$ cat config.mk
export PLATFORM = ihp-sg13g2
export DESIGN_NAME = decode_seq
export DESIGN_NICKNAME = d
export VERILOG_FILES = /design/src/rtl/decode_seq.sv
export SDC_FILE = /design/constraint.sdc
export NUM_CORES = 1
export LEC_CHECK = 0
export BUFFER_PORTS_ARGS = -buffer_cell sg13g2_buf_4
export CAP_MARGIN = 20
export CORE_MARGIN = 22
export CORE_UTILIZATION = 52
export DETAILED_ROUTE_END_ITERATION = 10
export MAX_ROUTING_LAYER = Metal4
export PLACE_DENSITY = 0.82
export SLEW_MARGIN = 20
export SYNTH_ARGS = -nofsm -noshare
export SYNTH_HDL_FRONTEND = slang
export SYNTH_SLANG_ARGS = --single-unit
$ cat constraint.sdc
create_clock -name CLK -period 1.07 [get_ports CLK]
set_clock_uncertainty 0.1 [all_clocks]
set_input_delay 0 -clock CLK [delete_from_list [all_inputs] [get_ports CLK]]
set_output_delay 0 -clock CLK [all_outputs]
set_load 0.03 [all_outputs]
$ cat src/rtl/decode_seq.sv
// Sequencing instruction decoder: EXEC1/EXEC2 phasing, multi-cycle MUL, stack SP, HALT.
// Optional STACK_GUARD_EN: stack over/underflow goes to a sticky FAULT state.
module decode_seq #(
  parameter int MUL_LAT     = 1,
  parameter int STACK_DEPTH = 16,
  parameter int SPW         = 4
) (
  input  logic           CLK,
  input  logic           RST,
  input  logic [15:0]    instr,
  input  logic           COND_result,
  input  logic           run,
  output logic [7:0]     R_en,
  output logic           R0_count,
  output logic [2:0]     s1,
  output logic [2:0]     s2,
  output logic [2:0]     s3,
  output logic           s4,
  output logic           RAMd_wren,
  output logic           RAMd_en,
  output logic           RAMi_en,
  output logic           ALU_en,
  output logic           stack_en,
  output logic           stack_rw,
`ifdef STACK_GUARD_EN
  output logic [SPW:0]   sp,
`else
  output logic [SPW-1:0] sp,
`endif
  output logic           exec1,
  output logic           exec2,
  output logic           halted,
  output logic           fault
);

  typedef enum logic [1:0] {
    S_EXEC1, S_EXEC2, S_HALT, S_FAULT
  } state_t;

`ifdef STACK_GUARD_EN
  // one extra bit so a completely full stack is representable
  localparam int SPL = SPW + 1;
`else
  localparam int SPL = SPW;
`endif
  localparam logic [SPL-1:0] SP_ONE = SPL'(1);

  state_t         state_q, state_d;
  logic [3:0]     cnt_q, cnt_d;
  logic [SPL-1:0] sp_q, sp_d;

  logic       ls, is_st, is_ld;
  logic [5:0] op;
  logic [2:0] rls, rd, rs1, rs2;
  logic       is_ujmp, is_jmp, is_mul;
  logic       is_psh, is_pop, is_nop, is_stp, is_alu;
  logic       stk_bad, last;
  logic [2:0] sel1, sel2, sel3;

  assign ls    = instr[15];
  assign is_st = ls & instr[14];
  assign is_ld = ls & ~instr[14];
  assign rls   = instr[13:11];
  assign op    = instr[14:9];
  assign rd    = instr[8:6];
  assign rs1   = instr[5:3];
  assign rs2   = instr[2:0];

  assign is_ujmp = ~ls & (op[5:2] == 4'b0000);
  assign is_jmp  = ~ls & ((op[5:2] == 4'b0001) |
                          (op[5:2] == 4'b0010));
  assign is_mul  = ~ls & ((op == 6'b011100) |
                          (op == 6'b011101) |
                          (op == 6'b011110));
  assign is_psh  = ~ls & (op == 6'b101000);
  assign is_pop  = ~ls & (op == 6'b101001);
  assign is_nop  = ~ls & (op == 6'b111110);
  assign is_stp  = ~ls & (op == 6'b111111);
  assign is_alu  = ~ls & ~(is_ujmp | is_jmp | is_mul |
                           is_psh | is_pop | is_nop | is_stp);

`ifdef STACK_GUARD_EN
  localparam logic [SPL-1:0] SP_FULL = SPL'(STACK_DEPTH);
  assign stk_bad = (is_psh & (sp_q == SP_FULL)) |
                   (is_pop & (sp_q == '0));
`else
  assign stk_bad = 1'b0;
`endif

  // instr is held while RAMi_en=0, so EXEC2 can re-decode it
  assign last = is_mul ? (cnt_q == 4'(MUL_LAT - 1)) : 1'b1;

  assign sel1 = (is_alu | is_mul | is_psh) ? rs1 :
                (is_st ? rls : 3'd0);
  assign sel2 = (is_alu | is_mul) ? rs2 : 3'd0;
  assign sel3 = (is_alu | is_mul) ? rd  : 3'd0;

  always_ff @(posedge CLK or posedge RST) begin
    if (RST) begin
      state_q <= S_EXEC1;
      cnt_q   <= '0;
      sp_q    <= '0;
    end else begin
      state_q <= state_d;
      cnt_q   <= cnt_d;
      sp_q    <= sp_d;
    end
  end

  always_comb begin
    state_d = state_q;
    cnt_d   = cnt_q;
    sp_d    = sp_q;
    unique case (state_q)
      S_EXEC1: begin
        cnt_d = '0;
        if (stk_bad) begin
          state_d = S_FAULT;
        end else if (is_stp) begin
          state_d = S_HALT;
          sp_d    = '0;
        end else begin
          if (is_psh) sp_d = sp_q + SP_ONE;
          if (is_pop) sp_d = sp_q - SP_ONE;
          if (is_ld | is_pop | is_mul) state_d = S_EXEC2;
        end
      end
      S_EXEC2: begin
        cnt_d = cnt_q + 4'd1;
        if (last) begin
          state_d = S_EXEC1;
          cnt_d   = '0;
        end
      end
      S_HALT: begin
        if (run) state_d = S_EXEC1;
      end
      S_FAULT: begin
        state_d = S_FAULT;
      end
      default: state_d = S_EXEC1;
    endcase
  end

  always_comb begin
    R_en      = '0;
    R0_count  = 1'b0;
    s1        = '0;
    s2        = '0;
    s3        = '0;
    s4        = 1'b0;
    RAMd_wren = 1'b0;
    RAMd_en   = 1'b0;
    RAMi_en   = 1'b0;
    ALU_en    = 1'b0;
    stack_en  = 1'b0;
    stack_rw  = 1'b0;
    exec1     = 1'b0;
    exec2     = 1'b0;
    halted    = 1'b0;
    fault     = 1'b0;
    if (RST) begin
      exec1 = 1'b1;
    end else begin
      unique case (state_q)
        S_EXEC1: begin
          exec1    = 1'b1;
          R0_count = ~(is_ujmp | is_jmp | is_stp | stk_bad);
          if (is_alu) R_en[rd] = 1'b1;
          if (is_ujmp | (is_jmp & COND_result)) R_en[0] = 1'b1;
          s1        = sel1;
          s2        = sel2;
          s3        = sel3;
          s4        = ~ls;
          RAMd_en   = ls;
          RAMd_wren = is_st;
          ALU_en    = ls;
          RAMi_en   = ~(is_ld | is_pop | is_mul | is_stp | stk_bad);
          stack_en  = (is_psh | is_pop) & ~stk_bad;
          stack_rw  = is_pop & ~stk_bad;
        end
        S_EXEC2: begin
          exec2 = 1'b1;
          s1    = sel1;
          s2    = sel2;
          s3    = sel3;
          s4    = ~ls;
          if (last) begin
            R_en[is_ld ? rls : rd] = 1'b1;
            RAMi_en = 1'b1;
          end
        end
        S_HALT: begin
          halted = 1'b1;
        end
        S_FAULT: begin
          halted = 1'b1;
`ifdef STACK_GUARD_EN
          fault  = 1'b1;
`endif
        end
        default: exec1 = 1'b0;
      endcase
    end
  end

  assign sp = sp_q;

endmodule

# == Yosys cells after proc, flatten, opt, wreduce, memory -nomap -nowiden ==
# Index checks and enable logic that the tools add are counted.
# totals
regBits,10
output_inout_bits,33
# classes
add_sub_neg,3
n_lt_le_gt_ge,4
eq_ne,15
mux,52
bitwise,33
reduce_logical,11
# ops
cell,n
3-bit two-way mux,11
6-bit == test (second input constant),4
1-bit two-way mux,24
8-bit two-way mux,3
6-bit by 5-bit == test with 1-bit output (second input constant),3
1-bit OR,17
4-bit two-way mux,4
8-bit one-hot mux with 2 select lines,1
1-bit bitwise AND,11
4-bit by 1-bit adder with 4-bit output (second input constant),2
4-bit logical NOT,2
3-bit by 4-bit less-than comparator with 1-bit output (second input constant),2
2-bit two-way mux,4
2-bit one-hot mux with 4 select lines,1
4-bit one-hot mux with 2 select lines,1
1-bit demux with 3-bit select,2
3-bit by 1-bit >= comparator with 1-bit output (second input constant),2
1-bit inverter,5
2-bit == test (second input constant),2
4-bit by 1-bit == test with 1-bit output (second input constant),1
4-bit by 2-bit == test with 1-bit output (second input constant),1
2-bit inequality test (second input constant),2
2-bit OR reduction,2
4-bit by 1-bit subtractor with 4-bit output (second input constant),1
9 further kinds,10

# == Longest topological paths before layout ==
# Gate-level depths: netlist of the first run.
# depth
ltp_word,16
mapped_depth,6
depth_no_buf,5

# == Worst setup path before layout of the first run ==
# No wires, ideal clock.
# synth_path
path_kind,register to output
startpoint,register state_q[1]
endpoint,output R_en[0]
arrival_ns,0.956
required_ns,0.970
path_slack_ns,0.014
stages_incl_launch_ff,6
path_buffers,0
cell_sequence,dfrbpq_1 > nor2_2 > nand2b_2 > nor2_1 > nand3b_1 > o21ai_1
# synth_via
elab_chain_cells,3
word_cells_on_any_way,4
cone_classes,eq/ne: 1; mux: 2; reduce/logical: 1
# synth_rtl
element,line,text
"start, declared",48,"state_t state_q, state_d;"
"start signal, assigned",104,state_q <= state_d;
2-bit by 1-bit == test with 1-bit output or 2-bit logical NOT (tied branches),165,unique case (state_q)
8-bit one-hot mux with 2 select lines (*),165,
8-bit two-way mux (*),162,if (RST) begin
"end, declared",13,"output logic [7:0] R_en,"
# Mark *: on every way between the ends. The rest lies on a longest branch, timed or not.

# == Worst setup path in the final report of the first run ==
# layout_path
startpoint,register cnt_q[3]
endpoint,output R_en[5]
# layout_via
elab_chain_cells,5
# layout_rtl
element,line,text
"start, declared",49,"logic [3:0] cnt_q, cnt_d;"
"start signal, assigned",105,cnt_q <= cnt_d;
4-bit logical NOT,91,assign last = is_mul ? (cnt_q == 4'(MUL_LAT - 1)) : 1'b1;
1-bit two-way mux,91,
8-bit two-way mux,188,if (last) begin
8-bit one-hot mux with 2 select lines,165,
8-bit two-way mux,162,
# No other way between the ends.

==> reports/summary.md, run 1 <==
In this design, the stage delay of the slowest critical-path cell is 0.20 ns. Kind of launch point of the worst setup path: a flop. Class of the tightest hold or removal check: input pin to flop. The row count was 16; the total nets after synthesis was 201. The critical path contains buffers and inverters numbering 2 combined. The final standard cell utilization of the core is 0.862, and the internal portion of total power is 817 uW. The synthesized-area fraction occupied by xor and xnor cells came out at 0.00662. Minimum clock period after layout: 1.27 ns.

The routed via count divided by cell count works out to 6.29. The tools report the relative slew slack as 0.906. For the worst-skew pair, the clock arrives at the later sink with an insertion delay of 0.16 ns. The area growth from synthesis to layout is 54.1%. The most used flip-flop cell after synthesis is sg13g2_dfrbpq_1. Dividing total power by cell area gives a power density of 344 nW/um^2. TritonCTS created 3 clock buffers. The final design instance area without fill is 3380 sq um, and the pin count of the biggest net entering global routing is 9.

Clock tree synthesis selected as its root buffer the cell sg13g2_buf_2. The run gives 0 as the number of antenna violations at the first check in global routing. The number of max-fanout violations in the final report came out at 0.

After synthesis, the largest family of logic cells by area is simple AND/OR/NAND/NOR gates. The die is 109 um wide. The fraction of Metal3 tracks used by global routing is 0.103, and the count of distinct cell types in the synthesized netlist is 36. The die is 109 um tall. For this block, wires on Metal2 add up to 3570 um. Total die area: 11900 sq um. At the pin with the least slew margin, the transition time is 0.235 ns. The H-tree depth is 1. At the end of routability-driven placement, the weighted congestion stood at 0.733. Summed over all layers, the routed wires come to 6730 um. STA classifies the critical path endpoint as an output port.

The share of Yosys cell area claimed by the top area cell type came out at 0.224. Setup repair after global routing could not meet its margin everywhere. For this design, the sink count on the clock tree is 10. The total via count in the routed design was 1680; the starting utilization of the core area was 0.559. For the placeable core region, the log shows 3920 sq um. After global routing, the most crowded layer is Metal2. The first global-routing pass estimated 10600 um of wire. The category of the most critical setup path is flop to output port.

The pre-antenna-repair detailed-routing pass consisted of 4 iterations. Count of mapped cells out of synthesis: 181. For the worst setup path, the data arrival time is 1.17 ns.

After the first detailed-routing iteration, the DRC count stood at 151. The final-report max-slew violation count was 0; the worst endpoint required time was 0.97 ns. By instance count, the leading cell after synthesis is sg13g2_o21ai_1. The largest fanout on the critical path was 4. Summed over all layers, the global routing overflow is 0.

Clock-pin slew was measured on the worst setup and hold paths at 0.05 ns. Number of violations of the max-capacitance limit: 0. The run finished, with violations left.

The average size of a mapped cell works out to 12.1 sq um. For the static leakage power, the log shows 0.0697 uW. For the Metal4 usage, the log shows 0. In the post-synthesis netlist, the biggest area contributors are sg13g2_dfrbpq_1, sg13g2_o21ai_1, sg13g2_nand2_1. The remaining antenna violation count after routing was 0; the net switching power figure was 345 uW.

In the routed design, unresolved DRC markers number 0. Setup violations remaining at the end of the flow were counted as 18. The switching share of total power was 0.297.

The Metal2 usage was 0.226; the overall fraction of global-route tracks in use was 0.109. The total Metal4 wirelength after detailed routing is 423 um. The fraction of layout cells with a size suffix above 1 is 0.375.

The sequential fraction of the synthesis area came out at 0.224. Broken down by cell family, the worst path's largest delay share belongs to simple AND/OR/NAND/NOR gates. The run gives 0.397 as the relative contribution of combinational cells to total power. The logs give 2190 sq um for the synthesized cell area and 289 for the net count reported at finish.

The number of antenna diodes in the final layout is 0. The HPWL after detailed placement came out at 5200 um. The critical path goes through nor4_2 -> nor4_2 -> buf_2 -> nor3_2 -> nand2_1 -> o21ai_1 -> buf_4.

The routed wire length on Metal3 is 2740 um, and the average wire per standard cell is 25.2 um. The simple-gate share of the synthesized area is 0.463. The checks that failed: negative setup slack. The fraction of power consumed by the clock network is 0.110. The cell repeated most along the worst path is sg13g2_nor4_2. The via count of the first global-routing pass was 1556; the mux contribution to synthesized area was 0.00828. The part of the total power dissipated in sequential elements was 0.493.

The logs give 2990 sq um for the area of placed instances and 790 MHz for the maximum clock frequency. The count of buffers added on input and output ports is 51. Warning count from the yosys run: 1. IR analysis of the VDD net gives a maximum drop of 1.97 mV. After routing, the total negative slack on setup checks comes to -2.14 ns.

The biggest area contributor in the post-synthesis netlist is sg13g2_dfrbpq_1. Tap insertion was completed with 0 tapcells. The post-synthesis compound-gate area fraction is 0.217. The flip-flop and latch count after synthesis is 10. Number of failing hold endpoints at the final stage: 0.

The longest clock path from root to sink contains 2 buffers. On the critical path, the stage with the largest delay is an instance of sg13g2_dfrbpq_2. For the setup slack of the critical path after layout, the log shows -0.196 ns.

TritonCTS built the clock tree. The top-level I/O count is 53. Counting instances in the post-synthesis netlist gives the leading cell types as sg13g2_o21ai_1, sg13g2_nand2_1, sg13g2_nor2_1. The final period utilization works out to 1.18.
==> cell usage in the layout, fill, tap and decap left out, types with 2 or more instances in the layout <==
cell             Yosys  layout
sg13g2_nand3b_1      9       9
sg13g2_or4_1         2       2
sg13g2_nand2_1      21      20
sg13g2_dfrbpq_1     10       4
sg13g2_nand2b_1      5       4
sg13g2_buf_8         3      12
sg13g2_nor2b_1       4       3
sg13g2_or3_2         2       2
sg13g2_buf_2         0       8
sg13g2_nand4_1       2       2
sg13g2_nand3_1       7       7
sg13g2_nor2_1       13      10
sg13g2_o21ai_1      25      25
sg13g2_nor4_1        2       2
sg13g2_a22oi_1       6       6
sg13g2_buf_4         1      45
sg13g2_nor3_2        0       4
sg13g2_buf_1         3      27
sg13g2_a21oi_1      10       9
sg13g2_dfrbpq_2      0       6
sg13g2_nor2b_2       1       2
sg13g2_a21o_1        5       5
sg13g2_nand2b_2      3       4
sg13g2_nor4_2        4       4
sg13g2_a21oi_2       1       2
sg13g2_nor2_2        2       5
sg13g2_and2_1       11      11
sg13g2_or2_2         2       2
sg13g2_inv_1        12      11
sg13g2_or2_1         2       2
==> final timing paths <==
| path | startpoint | to | slack, ns | cells after the start |
|---|---|---|---|---|
| hold / removal | instr[9] | state_q[0] | 0.04 | 3 |
| setup / recovery | cnt_q[3] | R_en[5] | -0.20 | 7 |
| hold reg to reg | sp[0] | sp[0] | 0.24 | 1 |
| setup reg to reg | state_q[1] | sp[0] | 0.04 | 6 |
| max in group asynchronous | RST | cnt_q[0] | 0.55 | 3 |
| min in group asynchronous | RST | state_q[1] | 0.14 | 2 |
==> worst reg2reg max path: stages, from the launching register on <==
cell and delay [ns]:
sg13g2_dfrbpq_2 0.21, sg13g2_buf_8 0.08, sg13g2_buf_4 0.08, sg13g2_or2_2 0.16, sg13g2_or2_1 0.12, sg13g2_o21ai_1 0.11
sg13g2_o21ai_1 0.06
==> kinds of logic (layout without fill, tap and decap cells) <==
logic type,count (synthesis),in the layout
AOI/OAI and AO/OA,48,48
xor gates and xnor gates,1,1
buffers and inverters,19,105
DFF,10,10
muxes,1,1
other,1,1
and+or+nand+nor,101,101
==> state kept, by name, indices dropped and copies added, names as in the netlist <==
| signal | count |
|---|---|
| cnt_q | 4 |
| sp | 4 |
| state_q | 2 |
==> per-stage QoR <==
step	power, uW	setup slack, ns	std cells	hold WS [ns]
after floorplan	789	0.0144	181	-0.0230
after global placement	963	-0.00595	247	0.106
after detailed placement	976	-0.0573	247	0.108
after CTS	1130	-0.163	266	0.0198
after global routing	1220	-0.289	267	0.0307
final	1160	-0.196	267	0.0369
==> cell type report <==
class                           instances  area, sq um
Multi-Input combinational cell        151         1580
Sequential cell                        10          501
Tie cell                                1         7.26
Inverter                               12         67.1
Fill cell                             149          543
Timing Repair Buffer                   90         1190
Clock buffer                            3         27.2
==> power by group through the flow <==
stage	sequential, uW	combinational, uW	clock [uW]
6_report	573	461	128
5_1_grt	576	495	144
4_1_cts	567	429	131
3_5_place_dp	572	404	0
3_3_place_gp	570	393	0
2_1_floorplan	595	194	0
==> routing by layer <==
layer,vias up,share of wire
Metal2,765,0.53
Metal1,818,-
Metal3,97,0.41
Metal4,0,0.063
Metal5,-,0
==> timing repair <==
item                                    in CTS  in global routing
endpoints found under the setup margin      19                 23
setup buffers                               15                  6
pin swaps                                   14                 17
hold endpoints to repair                     1                  0
gates resized for setup                     16                 21
hold buffers                                 1                  0
No activity file was read; power rests on OpenSTA's default activity.
==> inputs of run 2 (changes only) <==
--- a/config.mk
+++ b/config.mk
@@ -8,10 +8,12 @@
 export BUFFER_PORTS_ARGS = -buffer_cell sg13g2_buf_4
 export CAP_MARGIN = 20
 export CORE_MARGIN = 22
-export CORE_UTILIZATION = 52
+export CORE_UTILIZATION = 53
+export CTS_BUF_LIST = sg13g2_buf_8
 export DETAILED_ROUTE_END_ITERATION = 10
 export MAX_ROUTING_LAYER = Metal4
-export PLACE_DENSITY = 0.82
+export PLACE_DENSITY = 0.84
+export SKIP_CTS_REPAIR_TIMING = 1
 export SLEW_MARGIN = 20
 export SYNTH_ARGS = -nofsm -noshare
 export SYNTH_HDL_FRONTEND = slang
==> run 2 against run 1 <==
Worst setup slack gained 0.097 ns. Critical endpoint is now R_en[0]. Utilization down 3.2 points. The run still ends with negative setup slack unresolved. First-iteration DRC count decreased by 32%. Critical path type unchanged.
==> reports/summary.md, run 2 (synthesis gave the netlist of run 1 again) <==
Quantity of I/O buffers inserted on ports: 51 (unchanged). The number of optimization iterations in the first detailed-route pass is 4 (unchanged), and the top-level I/O count is 53 (unchanged). The final period utilization was 1.09 (-0.0903); the H-tree depth was 1 (unchanged). The multi-input logic area was 1570 sq um (-0.69%). The sum of routed wire length over all layers was 6520 um (-3.2%). The worst hold path terminates at state_q[1]. The average wire per standard cell was 25.8 um (+2.2%); the number of max-fanout violations in the final report was 0 (unchanged). The wire length of the first global-routing pass came out at 9690 um (-8.4%).

Setup repair after global routing could not meet its margin everywhere. Element type at the critical path end: an output port. The height of the die is 108 um (-0.56%), and the number of buffers inserted during clock tree synthesis is 3 (unchanged). The count of clock tree sinks was 10 (unchanged). The logs give 1300 uW (+12%) for the power after layout and 1.07 ns (-0.10 ns) for the arrival time of data at the critical path endpoint.

The clock-pin slew on the worst setup and hold paths works out to 0.02 ns (-0.03 ns). The width of the die is 108 um (-0.56%), and the clock latency at the later pin of the worst-skew pair is 0.12 ns (-0.04 ns). The worst register-to-register path ends at sp[3]. The run gives 2 (unchanged) as the deepest clock path buffer count.

The library cells used most frequently in the layout, excluding fill and tap cells, are sg13g2_buf_4, sg13g2_o21ai_1, sg13g2_nand2_1, sg13g2_buf_1. The number of failing hold endpoints at the final stage was 0 (unchanged); the total power divided by cell area was 407 nW/um^2 (+18%). Category of the most critical setup path: flop to output port.

The depth of the worst hold-timing path was 4 (+1); the cell count of the worst reg-to-reg path was 5 (-1). For the final-report max-slew violation count, the log shows 0 (unchanged). Relative to the synthesized area, the layout overhead comes to 46.1%.

The total setup violations reported at the end of the flow came out at 9 (-9). The run gives 0.568 (+0.00841) as the starting utilization of the core area. The library cell used most frequently in the layout, excluding fill and tap cells, is sg13g2_buf_4. The run gives 0 (unchanged) as the antenna cell count.

The static leakage power was 0.0693 uW (-0.59%). The number of violations of the max-capacitance limit was 0 (unchanged); the overall fraction of global-route tracks in use was 0.0992 (-0.00973). The largest fanout on the critical path came out at 5 (+1). The tools report the pin count of the biggest net entering global routing as 9 (unchanged).

The worst vdd rail ir drop is 2.51 mV (+27%), and the actual transition at the worst max-transition pin is 0.325 ns (+0.0897 ns). TritonCTS built the clock tree. The number of design rule violations left after detail routing was 0 (unchanged); the remaining antenna violation count after routing was 0 (unchanged).

The logs give 11700 sq um (-1.1%) for the total die area and 855 MHz (+8.3%) for the maximum clock frequency. The tools report the final standard cell utilization of the core as 0.829 (-0.0322). The launch instance of the worst register-to-register path is sp[1].

The critical hold path startpoint was run. The number of antenna violations at the first check in global routing was 0 (unchanged); the HPWL after detailed placement was 5280 um (+1.5%). The logs give 0.870 (-0.0358) for the relative slew slack and 167 (+12%) for the count of filler cells inserted in the layout. The combined flip-flop and latch cell area is 495 sq um (-1.1%). The number of DRC violations after detailed-routing iteration 0 was 102 (-32%); the setup slack of the critical path after layout was -0.0990 ns (+0.0967 ns). The minimum clock period after layout came out at 1.17 ns (-0.0967 ns). The flow ran to the end, but the final reports show violations. For the final weighted congestion in routability-driven placement, the log shows 0.702 (-4.2%). The row count came out at 16 (unchanged).

The tools report the cell at the root of the clock tree as sg13g2_buf_8. The class of the tightest hold or removal check was input pin to flop. The final reports fail on negative setup slack.

The register-to-register path setup slack is 0.03 ns (about the same). The worst setup path is launched from a flop. The tools report the worst endpoint required time as 0.97 ns (about the same). The logs give 1551 (-7.7%) for the total via count in the routed design and 3860 sq um (-1.5%) for the placeable core region. The net count reported at finish was 275 (-4.8%).

The global-route congestion overflow total came out at 0 (unchanged). The routed via count divided by cell count was 6.13 (-2.6%); the via count of the first global-routing pass was 1560 (+0.26%). The fraction of layout cells with a size suffix above 1 works out to 0.356 (-0.0188). The tools report the total number of tap cells as 0 (unchanged).
run 2: critical path, stage by stage, from the launching register on:
cell and delay [ns]:
sg13g2_dfrbpq_1 0.21, sg13g2_buf_2 0.12, sg13g2_nand2b_2 0.08, sg13g2_nor4_2 0.22, sg13g2_a22oi_1 0.12, sg13g2_o21ai_1 0.06, sg13g2_buf_4 0.13
run 2: final cells by class:
| cell class | count | area share |
|---|---|---|
| repair buffers | 76 | 0.310 |
| clock buffers | 3 | 0.0221 |
| flip-flops and latches | 10 | 0.155 |
| inverters | 12 | 0.0204 |
| tie cells | 1 | 0.00227 |
| multi-input cells | 151 | 0.490 |
run 2: metrics by stage:
stage	worst slack, ns	TNS, ns	hold WS [ns]	std cells	instance area (sq um)
after floorplan	0.0144	0	-0.0230	181	2190
after global placement	-0.00298	-0.00298	0.106	245	2990
after detailed placement	-0.0414	-0.174	0.107	245	2990
after CTS	-0.176	-1.58	0.00943	248	3060
after global routing	-0.184	-1.25	0.0636	253	3200
final	-0.0990	-0.495	0.0395	253	3200
run 2: routing by layer:
layer / track usage / routed length (um) / vias to the layer above
Metal5: - / 0 / -
Metal4: 0 / 215 / 0
Metal3: 0.114 / 2930 / 55
Metal2: 0.178 / 3370 / 712
Metal1: - / - / 784
run 2: where the power goes:
part	internal (uW)	switching, uW
logic	194	236
clock network	206	92.4
registers	546	28.8
total	945	357
run 2: worst max-delay path by stage:
stage	startpoint	depth (start not counted)	slack, ns	to
after floorplan	state_q[1]	5	0.01	R_en[0]
after global placement	cnt_q[3]	6	-0.003	R_en[0]
after detailed placement	cnt_q[3]	6	-0.04	R_en[7]
after CTS	cnt_q[3]	6	-0.18	R_en[7]
after global routing	cnt_q[2]	6	-0.18	R_en[0]
final	state_q[0]	6	-0.1	R_en[0]
==> inputs of run 3 (changes only) <==
--- a/config.mk
+++ b/config.mk
@@ -5,7 +5,7 @@
 export SDC_FILE = /design/constraint.sdc
 export NUM_CORES = 1
 export LEC_CHECK = 0
-export BUFFER_PORTS_ARGS = -buffer_cell sg13g2_buf_4
+export BUFFER_PORTS_ARGS = -buffer_cell sg13g2_buf_2
 export CAP_MARGIN = 20
 export CORE_MARGIN = 22
 export CORE_UTILIZATION = 53
@@ -13,6 +13,7 @@
 export DETAILED_ROUTE_END_ITERATION = 10
 export MAX_ROUTING_LAYER = Metal4
 export PLACE_DENSITY = 0.84
+export REMOVE_ABC_BUFFERS = 1
 export SKIP_CTS_REPAIR_TIMING = 1
 export SLEW_MARGIN = 20
 export SYNTH_ARGS = -nofsm -noshare
==> run 3 against run 2 <==
The run still ends with negative setup slack unresolved. Worst setup slack got worse by 0.0065 ns. Global-route usage decreased by 0.060 points. Register-to-register slack barely moved. First-iteration DRC count grew 14%. Final cell count up 1.2%. Maximum frequency decreased by 0.55%. Total power down 3.6%. Critical path depth stayed put. Flip-flop and latch count unchanged. Critical path type unchanged. Critical endpoint unchanged.
==> reports/summary.md, run 3 (synthesis gave the netlist of run 1 again) <==
The largest fanout on the critical path is 4 (-1), and the fraction of layout cells with a size suffix above 1 is 0.359 (+0.00364). The starting utilization of the core area is 0.568 (unchanged), and the pin count of the biggest net entering global routing is 9 (unchanged). The average wire per standard cell works out to 25.0 um (-3.0%).

The tools report the Metal2 routed wirelength after detailed routing as 3270 um (-2.8%). The final weighted congestion in routability-driven placement is 0.715 (+1.8%). For the static leakage power, the log shows 0.0779 uW (+12%). The number of failing hold endpoints at the final stage was 0 (unchanged); the total power divided by cell area was 425 nW/um^2 (+4.6%).

The slowest stage of the critical path belongs to the cell sg13g2_nor4_2. Walking the worst path, the cells encountered are nor4_2 -> nor4_2 -> nor4_2 -> a22oi_1 -> o21ai_1 -> buf_2. CTS placed an instance of sg13g2_buf_8 at the clock tree root. Routed via count divided by cell count: 6.42 (+4.7%).

Stage delay of the slowest cell on the critical path: 0.19 ns (-0.03 ns). The worst vdd rail ir drop is 2.49 mV (-0.75%). The run gives 5110 um (-3.1%) as the HPWL after detailed placement.

For the combined flip-flop and latch cell area, the log shows 494 sq um (-0.37%). The height of the die is 108 um (unchanged), and the maximum clock frequency is 851 MHz (-0.55%). Final period utilization: 1.10 (+0.00605). Worst endpoint required time: 0.97 ns (about the same). For the sum of routed wire length over all layers, the log shows 6400 um (-1.8%). The tools report the number of violations of the max-capacitance limit as 0 (unchanged). The minimum clock period after layout came out at 1.18 ns (+0.00648 ns). The checks that failed: negative setup slack. The element type at the critical path end is an output port. The cell total after placement was 247 (+0.82%). The final cell count without fillers is 256 (+1.2%), and the total negative slack is -0.633 ns (-0.138 ns).

Setup repair after global routing could not meet its margin everywhere. The wire length of the first global-routing pass is 9710 um (+0.14%). The tools report the clock latency at the later pin of the worst-skew pair as 0.12 ns (about the same). For the total number of tap cells, the log shows 0 (unchanged). The logs give 1643 (+5.9%) for the total via count in the routed design and 0 (unchanged) for the number of design rule violations left after detail routing. The run gives 183 (+9.6%) as the count of filler cells inserted in the layout. Actual transition at the worst max-transition pin: 0.215 ns (-0.110 ns). The worst setup path is of the flop to output port kind.

The deepest clock path buffer count is 2 (unchanged). The tools report the antenna cell count as 0 (unchanged). The layout overhead on the synthesized area came out at 34.7%. Among the stages of the critical path, the cell type that occurs most often is sg13g2_nor4_2. The count of clock tree sinks was 10 (unchanged); the net count reported at finish was 278 (+1.1%). The setup slack of the critical path after layout is -0.105 ns (-0.00648 ns), and the placeable core region is 3860 sq um (unchanged). The run gives 0 (unchanged) as the remaining antenna violation count after routing.

The tools report the total die area as 11700 sq um (unchanged). The width of the die is 108 um (unchanged). The logs give 53 (unchanged) for the top-level I/O count and 0 (unchanged) for the number of antenna violations at the first check in global routing.

The number of buffers inserted during clock tree synthesis is 3 (unchanged), and the H-tree depth is 1 (unchanged). The worst setup path is launched from a flop. The final design instance area without fill is 2950 sq um (-7.8%).

In the layout the commonest cells are sg13g2_buf_2, sg13g2_o21ai_1, sg13g2_nand2_1, sg13g2_buf_1, sg13g2_nor2_1. The number of optimization iterations in the first detailed-route pass was 4 (unchanged). The total setup violations reported at the end of the flow came out at 9 (unchanged).

TritonCTS built the clock tree. The tools report the via count of the first global-routing pass as 1529 (-2.0%). The clock-pin slew on the worst setup and hold paths came out at 0.02 ns (about the same). The total Metal4 wirelength after detailed routing was 458 um (+110%); the final-report max-slew violation count was 0 (unchanged). The routed wire length on Metal3 was 2660 um (-9.1%); the final standard cell utilization of the core was 0.765 (-0.0648).

In this run the worst hold path is classified as input pin to flop. The run finished, with violations left. For the number of max-fanout violations in the final report, the log shows 0 (unchanged).

Relative slew slack: 0.914 (+0.0441). Area of placed instances: 2730 sq um (-8.8%). The run gives 0.0986 (-0.000601) as the overall fraction of global-route tracks in use. For the row count, the log shows 16 (unchanged).

The number of DRC violations after detailed-routing iteration 0 was 116 (+14%). The run gives 1.08 ns (about the same) as the arrival time of data at the critical path endpoint. The library cell used most frequently in the layout, excluding fill and tap cells, is sg13g2_buf_2. The multi-input logic area is 1570 sq um (+0.12%), and the quantity of I/O buffers inserted on ports is 51 (unchanged).

The run gives 0 (unchanged) as the global-route congestion overflow total. The power after layout came out at 1260 uW (-3.6%).
run 3: changes by cell type in the layout (fill, tap and decap cells not counted), sizes merged:
| cell | delta |
|---|---|
| buf | +3 |
run 3: path summary, 6_finish.rpt:
path | cells past startpoint | startpoint | endpoint | slack, ns
worst max-delay path | 6 | cnt_q[3] | R_en[0] | -0.11
worst min-delay path | 4 | run | state_q[1] | 0.03
worst max register to register | 4 | sp[0] | sp[3] | 0.03
worst min register to register | 2 | state_q[1] | state_q[1] | 0.24
max in group asynchronous | 4 | RST | state_q[0] | 0.42
min in group asynchronous | 3 | RST | cnt_q[0] | 0.26
run 3: metal layers:
layer   up-vias  global-route usage  part of all wire
Metal4        0             0.00161             0.072
Metal2      748               0.196              0.51
Metal1      792                   -                 -
Metal5        -                   -                 0
Metal3      103              0.0986              0.42
run 3: area by class of cell:
| type | instances | area share |
|---|---|---|
| inverter | 12 | 0.0227 |
| tie | 1 | 0.00246 |
| clock buffer | 3 | 0.0240 |
| sequential | 10 | 0.167 |
| timing repair buffer | 79 | 0.251 |
| multi-input combinational | 151 | 0.532 |
run 3: power by group:
part	switching (uW)	internal, uW	total, uW
registers	34.0	544	578
logic	225	154	380
clock network	91.8	206	298
run 3: per-stage QoR:
stage                     setup slack (ns)  hold WS, ns
after detailed placement           -0.0796        0.124
after global routing                -0.159       0.0410
after CTS                           -0.219       0.0196
after global placement             0.00123        0.123
after floorplan                    -0.0791      -0.0230
final                               -0.105       0.0262
run 3: critical path, delay by kind of cell (launching register included):
kind	cells	cell delay (ns)
buffers and inverters	1	0.13
AOI/OAI and AO/OA	2	0.17
DFF	1	0.18
and+or+nand+nor	3	0.46
